<file path="src/rtl/hazard_stall_ctrl_if.sv">
// D-stage decode inputs and hazard/forwarding outputs of hazard_stall_ctrl.
// master = decoder/pipeline side, slave = the stall controller.
interface hazard_stall_ctrl_if;
   logic [4:0] rs_D;
   logic [4:0] rt_D;
   logic       use_rs_D;
   logic       use_rt_D;
   logic [1:0] tuse_rs_D;
   logic [1:0] tuse_rt_D;
   logic [4:0] dst_D;
   logic [1:0] tnew_D;
   logic [1:0] md_start_D;
   logic       md_use_D;
   logic       flush;
   logic       stall;
   logic [4:0] addr_E;
   logic [4:0] addr_M;
   logic [4:0] addr_W;
   logic       md_busy;

   modport master (
      output rs_D, rt_D, use_rs_D, use_rt_D, tuse_rs_D, tuse_rt_D,
             dst_D, tnew_D, md_start_D, md_use_D, flush,
      input  stall, addr_E, addr_M, addr_W, md_busy
   );

   modport slave (
      input  rs_D, rt_D, use_rs_D, use_rt_D, tuse_rs_D, tuse_rt_D,
             dst_D, tnew_D, md_start_D, md_use_D, flush,
      output stall, addr_E, addr_M, addr_W, md_busy
   );
endinterface

</file>
<file path="src/rtl/hazard_stall_ctrl.sv">
// Tracks destination register and Tnew of the E/M/W instructions, drives the
// stage write-address buses for forwarding, raises the D-stage stall and
// runs the mult/div busy counter with exception-flush handling.
module hazard_stall_ctrl #(
   parameter int unsigned MULT_CYC = 5,
   parameter int unsigned DIV_CYC  = 10
) (
   input logic             clk,
   input logic             reset,
   hazard_stall_ctrl_if.slave bus
);

   typedef enum logic [1:0] {
      MD_NONE = 2'b00,
      MD_MULT = 2'b01,
      MD_DIV  = 2'b10,
      MD_RSVD = 2'b11
   } md_op_e;

   localparam logic [3:0] MULT_LD = 4'(MULT_CYC);
   localparam logic [3:0] DIV_LD  = 4'(DIV_CYC);

   logic [4:0] dst_E, dst_M, dst_W;
   logic [1:0] tnew_E, tnew_M, tnew_W;
   logic [3:0] md_cnt;
   logic       md_in_E;

   md_op_e     md_op;
   logic       md_go;
   logic       haz_rs, haz_rt, haz_md;
   logic       stall_int;

   function automatic logic [1:0] dec_sat(input logic [1:0] t);
      return (t == 2'd0) ? 2'd0 : t - 2'd1;
   endfunction

   assign md_op = md_op_e'(bus.md_start_D);
   assign md_go = !stall_int && ((md_op == MD_MULT) || (md_op == MD_DIV));

   // Data and mult/div hazard detection; W results are always forwardable.
   always_comb begin
      haz_rs = bus.use_rs_D && (bus.rs_D != 5'd0) &&
               (((bus.rs_D == dst_E) && (tnew_E > bus.tuse_rs_D)) ||
                ((bus.rs_D == dst_M) && (tnew_M > bus.tuse_rs_D)));
      haz_rt = bus.use_rt_D && (bus.rt_D != 5'd0) &&
               (((bus.rt_D == dst_E) && (tnew_E > bus.tuse_rt_D)) ||
                ((bus.rt_D == dst_M) && (tnew_M > bus.tuse_rt_D)));
      haz_md = bus.md_use_D && (md_cnt != 4'd0);
      stall_int = !bus.flush && (haz_rs || haz_rt || haz_md);
   end

   // Pipeline tracking registers and mult/div counter; flush beats stall/advance.
   always_ff @(posedge clk) begin
      if (!reset) begin
         dst_E   <= '0;
         dst_M   <= '0;
         dst_W   <= '0;
         tnew_E  <= '0;
         tnew_M  <= '0;
         tnew_W  <= '0;
         md_cnt  <= '0;
         md_in_E <= 1'b0;
      end else if (bus.flush) begin
         dst_E   <= '0;
         dst_M   <= '0;
         dst_W   <= '0;
         tnew_E  <= '0;
         tnew_M  <= '0;
         tnew_W  <= '0;
         md_in_E <= 1'b0;
         // A start still sitting in E is cancelled; one already past E keeps counting.
         if (md_in_E)
            md_cnt <= '0;
         else if (md_cnt != 4'd0)
            md_cnt <= md_cnt - 4'd1;
      end else begin
         dst_W  <= dst_M;
         tnew_W <= dec_sat(tnew_M);
         dst_M  <= dst_E;
         tnew_M <= dec_sat(tnew_E);
         if (stall_int) begin
            dst_E  <= '0;
            tnew_E <= '0;
         end else begin
            dst_E  <= bus.dst_D;
            tnew_E <= bus.tnew_D;
         end
         md_in_E <= md_go;
         if (md_go)
            md_cnt <= (md_op == MD_DIV) ? DIV_LD : MULT_LD;
         else if (md_cnt != 4'd0)
            md_cnt <= md_cnt - 4'd1;
      end
   end

   // Forwarding addresses are only published once the result exists.
   always_comb begin
      bus.stall   = stall_int;
      bus.addr_E  = (tnew_E == 2'd0) ? dst_E : 5'd0;
      bus.addr_M  = (tnew_M == 2'd0) ? dst_M : 5'd0;
      bus.addr_W  = dst_W;
      bus.md_busy = (md_cnt != 4'd0);
   end

   logic unused_tnew_w;
   assign unused_tnew_w = ^tnew_W;

endmodule

</file>
<file path="src/flat_wrapper.sv">
// flat-port wrapper written by rule: the top's interface ports become plain ports
module hazard_stall_ctrl_flat 
#(
   parameter int unsigned MULT_CYC = 5,
   parameter int unsigned DIV_CYC  = 10
)
  (clk, reset, bus_rs_D, bus_rt_D, bus_use_rs_D, bus_use_rt_D, bus_tuse_rs_D, bus_tuse_rt_D, bus_dst_D, bus_tnew_D, bus_md_start_D, bus_md_use_D, bus_flush, bus_stall, bus_addr_E, bus_addr_M, bus_addr_W, bus_md_busy);
  hazard_stall_ctrl_if bus_i ();
  input logic clk;
  input logic reset;
  input wire logic [$bits(bus_i.rs_D)-1:0] bus_rs_D;
  input wire logic [$bits(bus_i.rt_D)-1:0] bus_rt_D;
  input wire logic [$bits(bus_i.use_rs_D)-1:0] bus_use_rs_D;
  input wire logic [$bits(bus_i.use_rt_D)-1:0] bus_use_rt_D;
  input wire logic [$bits(bus_i.tuse_rs_D)-1:0] bus_tuse_rs_D;
  input wire logic [$bits(bus_i.tuse_rt_D)-1:0] bus_tuse_rt_D;
  input wire logic [$bits(bus_i.dst_D)-1:0] bus_dst_D;
  input wire logic [$bits(bus_i.tnew_D)-1:0] bus_tnew_D;
  input wire logic [$bits(bus_i.md_start_D)-1:0] bus_md_start_D;
  input wire logic [$bits(bus_i.md_use_D)-1:0] bus_md_use_D;
  input wire logic [$bits(bus_i.flush)-1:0] bus_flush;
  output wire logic [$bits(bus_i.stall)-1:0] bus_stall;
  output wire logic [$bits(bus_i.addr_E)-1:0] bus_addr_E;
  output wire logic [$bits(bus_i.addr_M)-1:0] bus_addr_M;
  output wire logic [$bits(bus_i.addr_W)-1:0] bus_addr_W;
  output wire logic [$bits(bus_i.md_busy)-1:0] bus_md_busy;
  assign bus_i.rs_D = bus_rs_D;
  assign bus_i.rt_D = bus_rt_D;
  assign bus_i.use_rs_D = bus_use_rs_D;
  assign bus_i.use_rt_D = bus_use_rt_D;
  assign bus_i.tuse_rs_D = bus_tuse_rs_D;
  assign bus_i.tuse_rt_D = bus_tuse_rt_D;
  assign bus_i.dst_D = bus_dst_D;
  assign bus_i.tnew_D = bus_tnew_D;
  assign bus_i.md_start_D = bus_md_start_D;
  assign bus_i.md_use_D = bus_md_use_D;
  assign bus_i.flush = bus_flush;
  assign bus_stall = bus_i.stall;
  assign bus_addr_E = bus_i.addr_E;
  assign bus_addr_M = bus_i.addr_M;
  assign bus_addr_W = bus_i.addr_W;
  assign bus_md_busy = bus_i.md_busy;
  hazard_stall_ctrl #(.MULT_CYC(MULT_CYC), .DIV_CYC(DIV_CYC)) u_core (.clk(clk), .reset(reset), .bus(bus_i));
endmodule
</file>
<file path="config.mk">
export PLATFORM = asap7
export DESIGN_NAME = hazard_stall_ctrl_flat
export DESIGN_NICKNAME = d
export VERILOG_FILES = /design/src/rtl/hazard_stall_ctrl_if.sv /design/src/rtl/hazard_stall_ctrl.sv /design/src/flat_wrapper.sv
export SDC_FILE = /design/constraint.sdc
export NUM_CORES = 1
export LEC_CHECK = 0
export BUFFER_PORTS_ARGS = -buffer_cell BUFx2_ASAP7_75t_R
export CELL_PAD_IN_SITES_DETAIL_PLACEMENT = 2
export CELL_PAD_IN_SITES_GLOBAL_PLACEMENT = 2
export CORE_ASPECT_RATIO = 1.1
export CORE_UTILIZATION = 32
export CORNER = TC
export DETAILED_ROUTE_END_ITERATION = 10
export HOLD_SLACK_MARGIN = 12.0
export PLACE_DENSITY = 0.87
export SYNTH_ARGS = -nofsm -noshare
export SYNTH_HDL_FRONTEND = slang
export SYNTH_SLANG_ARGS = --single-unit
</file>
<file path="constraint.sdc">
# times in ps, capacitances in fF
create_clock -name clk -period 420 [get_ports clk]
set_input_delay 126 -clock clk [delete_from_list [all_inputs] [get_ports clk]]
set_output_delay 126 -clock clk [all_outputs]
set_load 1 [all_outputs]
</file>
Yosys cells after proc, flatten, opt, wreduce, memory -nomap -nowiden

Cells that the tools add are included.

Equal/unequal tests: 6
Bitwise operators: 1
Multiplexer cells: 7
Order comparisons: 4
Reductions and logical operators: 26
Add/subtract/negate cells: 2

Operators with widths:

| kind                                              | count |
|---|---|
| == test 5 bit                                     | 4 |
| two-way mux 4 bit                                 | 5 |
| logical AND 1 bit                                 | 11 |
| two-way mux 5 bit                                 | 2 |
| nonzero test 5 bit                                | 2 |
| > comparator 2 bit                                | 4 |
| OR reduction 3 bit                                | 2 |
| logical OR 1 bit                                  | 5 |
| zero test 2 bit                                   | 2 |
| nonzero test 4 bit                                | 1 |
| subtractor 4 x 1 -> 4 bit (second input constant) | 1 |
| == test 2 x 1 -> 1 bit (second input constant)    | 1 |
| == test 2 bit (second input constant)             | 1 |
| zero test 1 bit                                   | 2 |
| OR reduction 2 bit                                | 1 |
| subtractor 2 x 1 -> 2 bit (second input constant) | 1 |
| inverter 1 bit                                    | 1 |

Bits in registers: 24
Output and inout port bits: 17

Depth between registers and ports, before layout

Gate-level depths: netlist (run 1).

Depth in word-level cells: 11
Depth in mapped cells: 8

Worst setup path after synthesis (run 1)

No wires, ideal clock.

Path type: input port to output port
From: input bus_tuse_rs_D[0]
To: output bus_stall
Required time: 294.0 ps
Path buffers: 0
Data arrival time: 275.4 ps
Stages on the path: 6
Path slack: 18.6 ps
Cells stage by stage: OR2x2 MAJx2 OR4x1 AO21x1 AO31x2 INVx1

Word-level cells in the longest chain between the ends: 7
Elaborated cells between the ends (all ways): 9

Ends and longest elaborated chain:

| element                                      | RTL line                                         | text |
|---|---|---|
| start, declared                              | flat_wrapper.sv:15                               | `input wire logic [$bits(bus_i.tuse_rs_D)-1:0] bus_tuse_rs_D;` |
| > comparator 2 bit, on equally long branches | hazard_stall_ctrl.sv:43, hazard_stall_ctrl.sv:44 |  |
| logical AND 1 bit, on equally long branches  | hazard_stall_ctrl.sv:43, hazard_stall_ctrl.sv:44 |  |
| logical OR 1 bit *                           | hazard_stall_ctrl.sv:43                          | `(((bus.rs_D == dst_E) && (tnew_E > bus.tuse_rs_D)) \|\|` |
| logical AND 1 bit *                          | hazard_stall_ctrl.sv:42                          | `haz_rs = bus.use_rs_D && (bus.rs_D != 5'd0) &&` |
| logical OR 1 bit * (2 in a row)              | hazard_stall_ctrl.sv:49                          | `stall_int = !bus.flush && (haz_rs \|\| haz_rt \|\| haz_md);` |
| logical AND 1 bit *                          | hazard_stall_ctrl.sv:49                          |  |
| end, declared                                | flat_wrapper.sv:22                               | `output wire logic [$bits(bus_i.stall)-1:0] bus_stall;` |

Mark *: on every way between the ends. The rest lies on a longest branch, timed or not.

Worst setup path after layout (run 1)

From: input bus_tuse_rs_D[1]
To: output bus_stall

Same word-level chain as after synthesis.

==> impl_metrics.json, run 1 <==
{
  "status": "complete, but fails checks",
  "violations": "setup timing",
  "synth-async-reset-ratio_pct": 0,
  "seqCellArea_um2": 7.07,
  "crit_path_start_kind": "input port",
  "yosysUniqueCellTypes": 30,
  "cts_buffers": 3,
  "ys_seq_area_share_pct": 36.5,
  "syn_nets": 170,
  "core_area_um2": 57.5,
  "synth_flop_cell": "DFFHQNx1",
  "p_sw_mw": 0.0454,
  "dieArea_um2": 95.0,
  "max_slew_margin_pct": 57.1,
  "drc": 0,
  "tightest_slew_ps": 137,
  "yosys.area.top_type_share_pct": 36.5,
  "max_freq_mhz": 2300,
  "cp-end-kind": "output port",
  "final_cell_area_um2": 26.6,
  "synth_area_um2": 19.2,
  "synth_area_leaders": "DFFHQNx1 36%, NOR2x1 10%, XOR2x2 7.5%",
  "grt_pass1_vias": 1487,
  "maxCapViolations": 0,
  "clockBufferDepth": 2,
  "multi_input_area_um2": 11.5,
  "cellLeakagePower_nw": 24.1,
  "place_inst": 248,
  "setup_ws_ps": -13.9,
  "nFillCells": 382,
  "clock-sinks": 24,
  "synth_top_area_cell": "DFFHQNx1",
  "pin_count": 46,
  "seqPwrFrac_pct": 50.8,
  "cp_max_fo": 3,
  "worstSetupPathType": "in -> out",
  "cts_hold_buf": 0,
  "vias": 1446,
  "vias_per_cell": 5.52,
  "internal_power_mw": 0.107,
  "syn_avg_cell_area_um2": 0.136,
  "place.gp.congestion": 0.542,
  "hold_viol": 0,
  "final_cell_mix": "41 x BUFx2, 22 x NOR2x1, 19 x DFFHQNx1, 18 x BUFx3, 12 x AND2x2",
  "hpwl_um": 385,
  "synth_warnings": 1,
  "drive_gt1_share_pct": 51.5,
  "wl_um": 497,
  "dieHeight_um": 10.1,
  "drt_first_pass_iters": 2,
  "cts_tree": "done",
  "clk_latency_ps": 50,
  "dpl_cell_area_um2": 24.5,
  "sw_frac_of_total_pct": 29.8,
  "p_clk_share_pct": 19.4,
  "syn_inst": 141,
  "ctsRootBufferMaster": "BUFx2",
  "track_usage_pct": 6.43,
  "final_cells": 262,
  "combinationalPowerShare_pct": 29.8,
  "fp-row-count": 29,
  "worstPathRequired_ps": 294,
  "fin_setup_tns_ps": -13.9,
  "h-tree-depth": 1,
  "ys_ff_latch": 24,
  "initial_core_util_pct": 33.4,
  "areaGrowthSynthToFinish_pct": 38.8,
  "min_path_type": "reg -> reg",
  "drt_iter0_markers": 25,
  "layout.nets": 234,
  "clkTransAtPathRegs_ps": 42,
  "period_minus_slack_ps": 434,
  "ant_nets": 0,
  "io_buffer_count": 45,
  "setup_viol": 1,
  "final_common_cell": "BUFx2",
  "fp.dieW_um": 9.38,
  "p_per_area_nw_per_um2": 5720,
  "critical_path_arrival_ps": 308,
  "grt_pass1_wl_um": 746,
  "min_period_over_period_pct": 103,
  "gr-total-overflow": 0,
  "drv_slew": 0,
  "grt_max_degree": 15,
  "finClkSkew_ps": 4.14,
  "wire_per_inst_um": 1.90,
  "diodes": 0,
  "rsz0062_at_grt": "true",
  "ir_drop_uv": 1250
}
==> critical path, cell delays in order <==
cell and delay, ps:
BUFx12f 14, OA22x2 23, OR3x1 30, OR4x1 35, AO21x1 28, AO31x2 25, INVx1 9, BUFx3 16
==> what timing repair did <==
action / 4_1_cts / 5_1_grt
setup buffers: 4 / 6
pin swaps: 10 / 1
setup endpoints to repair: 1 / 1
resized for setup: 23 / 3
cloned: 0 / 0
==> flip-flops by register name, summed over array words and instances, names as in the netlist <==
signal / flops
u_core.tnew_M: 2
u_core.dst_E: 5
u_core.bus.addr_W: 5
u_core.md_cnt: 4
u_core.md_in_E: 1
u_core.tnew_E: 2
u_core.dst_M: 5
==> logic make-up after synthesis <==
kind of cell | count (synthesis) | share of synthesized area (%)
AND/OR/NAND/NOR | 68 | 31.9
flip-flops | 24 | 36.5
adder cells (fa/ha/maj) | 1 | 0.684
buffers and inverters | 13 | 3.34
AO/OA/AOI/OAI | 17 | 12.2
XOR/XNOR | 18 | 15.4
==> metal layers <==
layer  up-vias  GRT usage [%]  routed length, µm  part of all wire (%)
M1         592              -                  -                     -
M2         769           12.8                191                    38
M3          70           14.3                259                    52
M4          15           2.21                 32                   6.4
M5           0           1.56                 13                   2.6
M6           0              0                  0                     0
M7           -              0                  0                     0
==> final cells by class <==
cell class	count	area share, %
multi-input cells	104	43.4
flip-flops and latches	24	26.6
repair buffers	61	20.8
well taps	58	6.35
inverters	11	1.81
clock buffers	3	0.821
clock inverters	1	0.274
==> Yosys cell counts, types with 2 or more instances <==
| cell type | instances |
|---|---|
| AND4x1 | 5 |
| XOR2x2 | 9 |
| OAI22x1 | 3 |
| AO21x1 | 2 |
| OR2x2 | 3 |
| XNOR2x2 | 4 |
| OR3x1 | 4 |
| AO221x1 | 2 |
| AND3x1 | 7 |
| DFFHQNx1 | 24 |
| OR4x1 | 3 |
| INVx1 | 11 |
| AND2x2 | 12 |
| OA21x2 | 2 |
| NAND2x1 | 10 |
| XNOR2x1 | 5 |
| NOR2x1 | 22 |
==> stage by stage <==
step           worst slack [ps]  power, mW  hold slack (ps)  util, %
6_report                  -13.9      0.152             71.1     46.3
5_1_grt                   -20.0      0.157             74.4     46.3
2_1_floorplan              18.6      0.108             66.7        -
3_3_place_gp              -17.6      0.122             70.8     42.6
4_1_cts                   -11.1      0.152             71.3     45.0
3_5_place_dp              -19.3      0.122             72.8     42.6
==> path summary, 6_finish.rpt <==
path                                            startpoint                          end  slack, ps  cells after the start
worst min-delay path            u_core.dst_E[0]$_SDFF_PP0_   u_core.dst_M[0]$_SDFF_PP0_         71                      1
worst max register to register  u_core.dst_E[2]$_SDFF_PP0_  u_core.md_cnt[3]$_SDFF_PN0_        119                      8
worst max-delay path                      bus_tuse_rs_D[1]                    bus_stall        -14                      8
worst min register to register  u_core.dst_E[0]$_SDFF_PP0_   u_core.dst_M[0]$_SDFF_PP0_         71                      1
==> power by group through the flow <==
| stage | registers [mW] | logic, mW | clock network [mW] |
|---|---|---|---|
| floorplan | 0.0798 | 0.0280 | 0 |
| global placement | 0.0808 | 0.0407 | 0 |
| detailed placement | 0.0810 | 0.0412 | 0 |
| CTS | 0.0775 | 0.0446 | 0.0300 |
| global route | 0.0777 | 0.0475 | 0.0322 |
| finish | 0.0774 | 0.0453 | 0.0295 |
Note: power is estimated with default switching activity, not from simulation.
==> run 2: changes to the inputs <==
--- a/config.mk
+++ b/config.mk
@@ -6,11 +6,12 @@
 export NUM_CORES = 1
 export LEC_CHECK = 0
 export BUFFER_PORTS_ARGS = -buffer_cell BUFx2_ASAP7_75t_R
-export CELL_PAD_IN_SITES_DETAIL_PLACEMENT = 2
+export CELL_PAD_IN_SITES_DETAIL_PLACEMENT = 0
 export CELL_PAD_IN_SITES_GLOBAL_PLACEMENT = 2
-export CORE_ASPECT_RATIO = 1.1
+export CORE_ASPECT_RATIO = 1.2
 export CORE_UTILIZATION = 32
 export CORNER = TC
+export CTS_CLUSTER_SIZE = 14
 export DETAILED_ROUTE_END_ITERATION = 10
 export HOLD_SLACK_MARGIN = 12.0
 export PLACE_DENSITY = 0.87
==> impl_metrics.json, run 2 (synthesis results as in run 1) <==
{
  "grt_max_degree": 13,
  "h-tree-depth": 1,
  "min_delay_path_depth": 1,
  "critical_path_arrival_ps": 305,
  "r2r_cells": 8,
  "critPathBufInv": 3,
  "m4WireLength_um": 32,
  "grt_pass1_wl_um": 611,
  "grt_pass1_vias": 1397,
  "wl_m3_um": 172,
  "combinationalPowerShare_pct": 29.5,
  "seqPwrFrac_pct": 52.6,
  "finClkSkew_ps": 4.29,
  "hpwl_um": 319,
  "io_buffer_count": 45,
  "min_period_over_period_pct": 103,
  "fin_total_pwr_mw": 0.147,
  "ctsRootBufferMaster": "BUFx2",
  "ant_nets": 0,
  "path_cells": "BUFx2, XOR2x2, AND4x1, AND4x1, OAI21x1, AO31x2, INVx1, BUFx3",
  "cts_tree": "done",
  "cp_slowest_cell": "XOR2x2",
  "wire_per_inst_um": 1.45,
  "track_usage_pct": 5.14,
  "hold_viol": 0,
  "pin_count": 46,
  "fin_setup_tns_ps": -11.0,
  "drv_slew": 0,
  "crit_family": "simple AND/OR/NAND/NOR gates",
  "hold_ws_ps": 70.1,
  "internal_power_mw": 0.105,
  "cp.depth": 8,
  "max_freq_mhz": 2320,
  "clockBufferDepth": 2,
  "fp-row-count": 31,
  "cp_max_fo": 4,
  "clkTransAtPathRegs_ps": 38,
  "fp.dieW_um": 9.07,
  "p_clk_share_pct": 17.9,
  "m2Wirelength_um": 148,
  "final_common_cell": "BUFx2",
  "crit_path_start_kind": "input port",
  "vias_per_cell": 5.42,
  "diodes": 0,
  "violations": "setup timing",
  "maxUsedRoutingLayer": "M5",
  "clock-sinks": 24,
  "tightest_slew_ps": 130,
  "ir_drop_uv": 1290,
  "layout.nets": 229,
  "p_sw_mw": 0.0423,
  "initial_core_util_pct": 32.7,
  "cpMostUsedCell": "AND4x1",
  "rsz0062_at_grt": "true",
  "setup_ws_ps": -11.0,
  "dieArea_um2": 95.1,
  "final_cell_mix": "42 x BUFx2, 22 x NOR2x1, 21 x DFFHQNx1, 12 x AND2x2",
  "gr-total-overflow": 0,
  "drive_gt1_share_pct": 49.0,
  "min_path_type": "reg -> reg",
  "areaGrowthSynthToFinish_pct": 35.0,
  "cp-end-kind": "output port",
  "vias": 1410,
  "maxCapViolations": 0,
  "sw_frac_of_total_pct": 28.8,
  "worstPathRequired_ps": 294,
  "place.gp.congestion": 0.504,
  "core_area_um2": 58.8,
  "drt_iter0_markers": 13,
  "p_per_area_nw_per_um2": 5690,
  "nFillCells": 334,
  "slowest_delay_ps": 34,
  "dieHeight_um": 10.5,
  "wl_um": 378,
  "status": "complete, but fails checks",
  "setup_viol": 1,
  "period_minus_slack_ps": 431,
  "drc": 0,
  "cellLeakagePower_nw": 22.3,
  "cts_buffers": 3,
  "max_slew_margin_pct": 59.4,
  "worstSetupPathType": "in -> out",
  "drt_first_pass_iters": 2,
  "clk_latency_ps": 48
}
## run 2: cell count changes in the layout (fill, tap and decap cells not counted), sizes merged
cell	before	now
INV	12	11
BUF	64	59
## run 2: final cells by class
type | count | area, µm² | area share [%]
timing repair buffer | 56 | 4.80 | 18.5
multi-input combinational | 104 | 11.5 | 44.6
sequential | 24 | 7.04 | 27.2
clock buffer | 3 | 0.219 | 0.845
tap | 62 | 1.81 | 6.98
inverter | 11 | 0.481 | 1.86
## run 2: path summary, 6_finish.rpt
check | from | to | slack [ps]
hold / removal | u_core.dst_M[3]$_SDFF_PP0_ | u_core.bus.addr_W[3]$_SDFF_PP0_ | 70
setup reg to reg | u_core.dst_M[3]$_SDFF_PP0_ | u_core.md_cnt[3]$_SDFF_PN0_ | 117
hold reg to reg | u_core.dst_M[3]$_SDFF_PP0_ | u_core.bus.addr_W[3]$_SDFF_PP0_ | 70
setup / recovery | bus_rt_D[1] | bus_stall | -11
## run 2: metrics by stage
step                area (µm²)  util [%]  cells  setup slack [ps]
finish                    25.9      44.1    260             -11.0
global route              25.9      44.1    260             -16.5
floorplan                 19.2         -    141              18.6
CTS                       25.5      43.4    256             -11.0
global placement          24.8      42.2    253             -18.1
detailed placement        24.8      42.2    253             -17.5
## run 2: worst register-to-register path, delay by kind of cell, from the launching register on
| family | cells | stage delay (ps) |
|---|---|---|
| AO/OA/AOI/OAI | 3 | 88 |
| flip-flops | 1 | 82 |
| AND/OR/NAND/NOR | 3 | 83 |
| XOR/XNOR | 1 | 28 |
| buffers and inverters | 1 | 22 |
## run 2: per-layer routing
metal | up-vias | global-route usage [%]
M7 | - | 0
M6 | 0 | 0
M5 | 0 | 2.72
M4 | 28 | 1.70
M3 | 84 | 9.47
M2 | 720 | 11.4
M1 | 578 | -
## run 2: power groups by stage
stage | Sequential, mW | Combinational [mW] | Clock (mW)
final | 0.0775 | 0.0434 | 0.0263
after global routing | 0.0778 | 0.0455 | 0.0291
after CTS | 0.0776 | 0.0427 | 0.0272
after detailed placement | 0.0807 | 0.0410 | 0
after global placement | 0.0807 | 0.0411 | 0
after floorplan | 0.0798 | 0.0280 | 0
## run 2: repair_timing
item,in CTS,in global routing
pin swaps,10,1
resized for setup,18,2
endpoints found under the setup margin,1,1
hold buffers,0,0
setup buffers,0,4
==> run 3: changes to the inputs <==
--- a/config.mk
+++ b/config.mk
@@ -9,12 +9,12 @@
 export CELL_PAD_IN_SITES_DETAIL_PLACEMENT = 0
 export CELL_PAD_IN_SITES_GLOBAL_PLACEMENT = 2
 export CORE_ASPECT_RATIO = 1.2
-export CORE_UTILIZATION = 32
+export CORE_UTILIZATION = 35
 export CORNER = TC
 export CTS_CLUSTER_SIZE = 14
 export DETAILED_ROUTE_END_ITERATION = 10
 export HOLD_SLACK_MARGIN = 12.0
-export PLACE_DENSITY = 0.87
+export PLACE_DENSITY = 0.93
 export SYNTH_ARGS = -nofsm -noshare
 export SYNTH_HDL_FRONTEND = slang
 export SYNTH_SLANG_ARGS = --single-unit
==> constraint.sdc (replaced) <==
# times in ps, capacitances in fF
create_clock -name clk -period 500 [get_ports clk]
set_input_delay 150 -clock clk [delete_from_list [all_inputs] [get_ports clk]]
set_output_delay 150 -clock clk [all_outputs]
set_load 1 [all_outputs]
==> impl_metrics.json, run 3 (synthesis results as in run 1) <==
{
  "status": "finished clean",
  "min_period_over_period_pct": 97.1,
  "drive_gt1_share_pct": 44.7,
  "final_core_utilization_pct": 46.4,
  "ctsResizeCount": 0,
  "grt_pass1_wl_um": 589,
  "cp_max_fo": 4,
  "place_ws_ps": 14.6,
  "h-tree-depth": 1,
  "dieHeight_um": 10.1,
  "fin_setup_tns_ps": 0,
  "clk_latency_ps": 47,
  "clock-sinks": 24,
  "layout.nets": 219,
  "crit_path_start_kind": "input port",
  "seqCellArea_um2": 7.00,
  "gr-total-overflow": 0,
  "use_m4_pct": 1.72,
  "wire_per_inst_um": 1.47,
  "track_usage_pct": 5.31,
  "wl_um": 362,
  "critical_path_arrival_ps": 336,
  "tightest_slew_ps": 133,
  "max_slew_margin_pct": 58.6,
  "use_m3_pct": 10.0,
  "p_per_area_nw_per_um2": 4920,
  "vias_per_cell": 5.38,
  "drt_first_pass_iters": 4,
  "multi_input_area_um2": 11.5,
  "setup_viol": 0,
  "pin_count": 46,
  "io_buffer_count": 45,
  "min_path_type": "reg -> reg",
  "place.gp.congestion": 0.491,
  "cp-end-kind": "output port",
  "cts_tree": "done",
  "worstPathRequired_ps": 350,
  "cts_buffers": 3,
  "post_cts.repair.setup_buffers": 0,
  "core_area_um2": 52.4,
  "grt_max_degree": 13,
  "hold_ws_ps": 69.9,
  "areaGrowthSynthToFinish_pct": 26.7,
  "ctsRootBufferMaster": "BUFx2",
  "vias": 1324,
  "cellLeakagePower_nw": 19.7,
  "ant_nets": 0,
  "drt_iter0_markers": 33,
  "cts_hold_buf": 0,
  "max_freq_mhz": 2060,
  "grt_pass1_vias": 1376,
  "rsz0062_at_grt": "false",
  "hpwl_um": 317,
  "clkTransAtPathRegs_ps": 35,
  "maxCapViolations": 0,
  "final_cell_mix": "48 x BUFx2, 24 x DFFHQNx1, 22 x NOR2x1, 12 x AND2x2, 11 x INVx1",
  "m2Wirelength_um": 142,
  "grt_use_m2_pct": 11.2,
  "period_minus_slack_ps": 486,
  "fp.dieW_um": 8.76,
  "setup_ws_ps": 14.4,
  "m4WireLength_um": 27,
  "fp-row-count": 29,
  "wl_m3_um": 162,
  "clockBufferDepth": 2,
  "worstSetupPathType": "in -> out",
  "final_common_cell": "BUFx2",
  "busiest_layer": "M2",
  "drc": 0,
  "ir_drop_uv": 1180,
  "initial_core_util_pct": 36.6,
  "dieArea_um2": 88.5,
  "nFillCells": 293,
  "hold_viol": 0,
  "finClkSkew_ps": 3.91,
  "drv_slew": 0,
  "fin_total_pwr_mw": 0.120,
  "diodes": 0
}
run 3: final cells by class:
| type | instances | share of cell area (%) |
|---|---|---|
| inverters | 11 | 1.98 |
| repair buffers | 46 | 13.9 |
| multi-input cells | 104 | 47.5 |
| clock buffers | 3 | 0.900 |
| well taps | 58 | 6.96 |
| flip-flops and latches | 24 | 28.8 |
run 3: report_power, final:
part,leakage [nW],switching (mW),internal [mW],total [mW]
sequential,5.31,0.00457,0.0608,0.0654
combinational,14.2,0.0148,0.0181,0.0329
clock,0.205,0.0150,0.00630,0.0214
total,19.7,0.0344,0.0852,0.120
run 3: critical path, cell delays in order:
cell and delay [ps]:
BUFx2 21, XOR2x2 35, AND4x1 29, AND4x1 35, OAI21x1 14, AO31x2 24, INVx1 8, BUFx2 18
run 3: path summary, 6_finish.rpt:
kind                                     from                     endpoint  slack, ps  cells after the start
setup / recovery                  bus_rt_D[1]                    bus_stall         14                      8
hold / removal    u_core.tnew_E[0]$_SDFF_PP0_  u_core.tnew_M[0]$_SDFF_PP0_         70                      1
setup reg to reg   u_core.dst_E[2]$_SDFF_PP0_  u_core.md_cnt[3]$_SDFF_PN0_        198                      8
hold reg to reg   u_core.tnew_E[0]$_SDFF_PP0_  u_core.tnew_M[0]$_SDFF_PP0_         70                      1
run 3: per-layer routing:
layer  part of all wire (%)  up-vias
M3                       45       66
M5                      8.0        0
M1                        -      559
M4                      7.5       31
M7                        0        -
M6                        0        0
M2                       39      668
run 3: through the flow:
step           cells  instance area [µm²]
2_1_floorplan    141                 19.2
3_3_place_gp     243                 24.1
3_5_place_dp     243                 24.1
4_1_cts          246                 24.3
5_1_grt          246                 24.3
6_report         246                 24.3
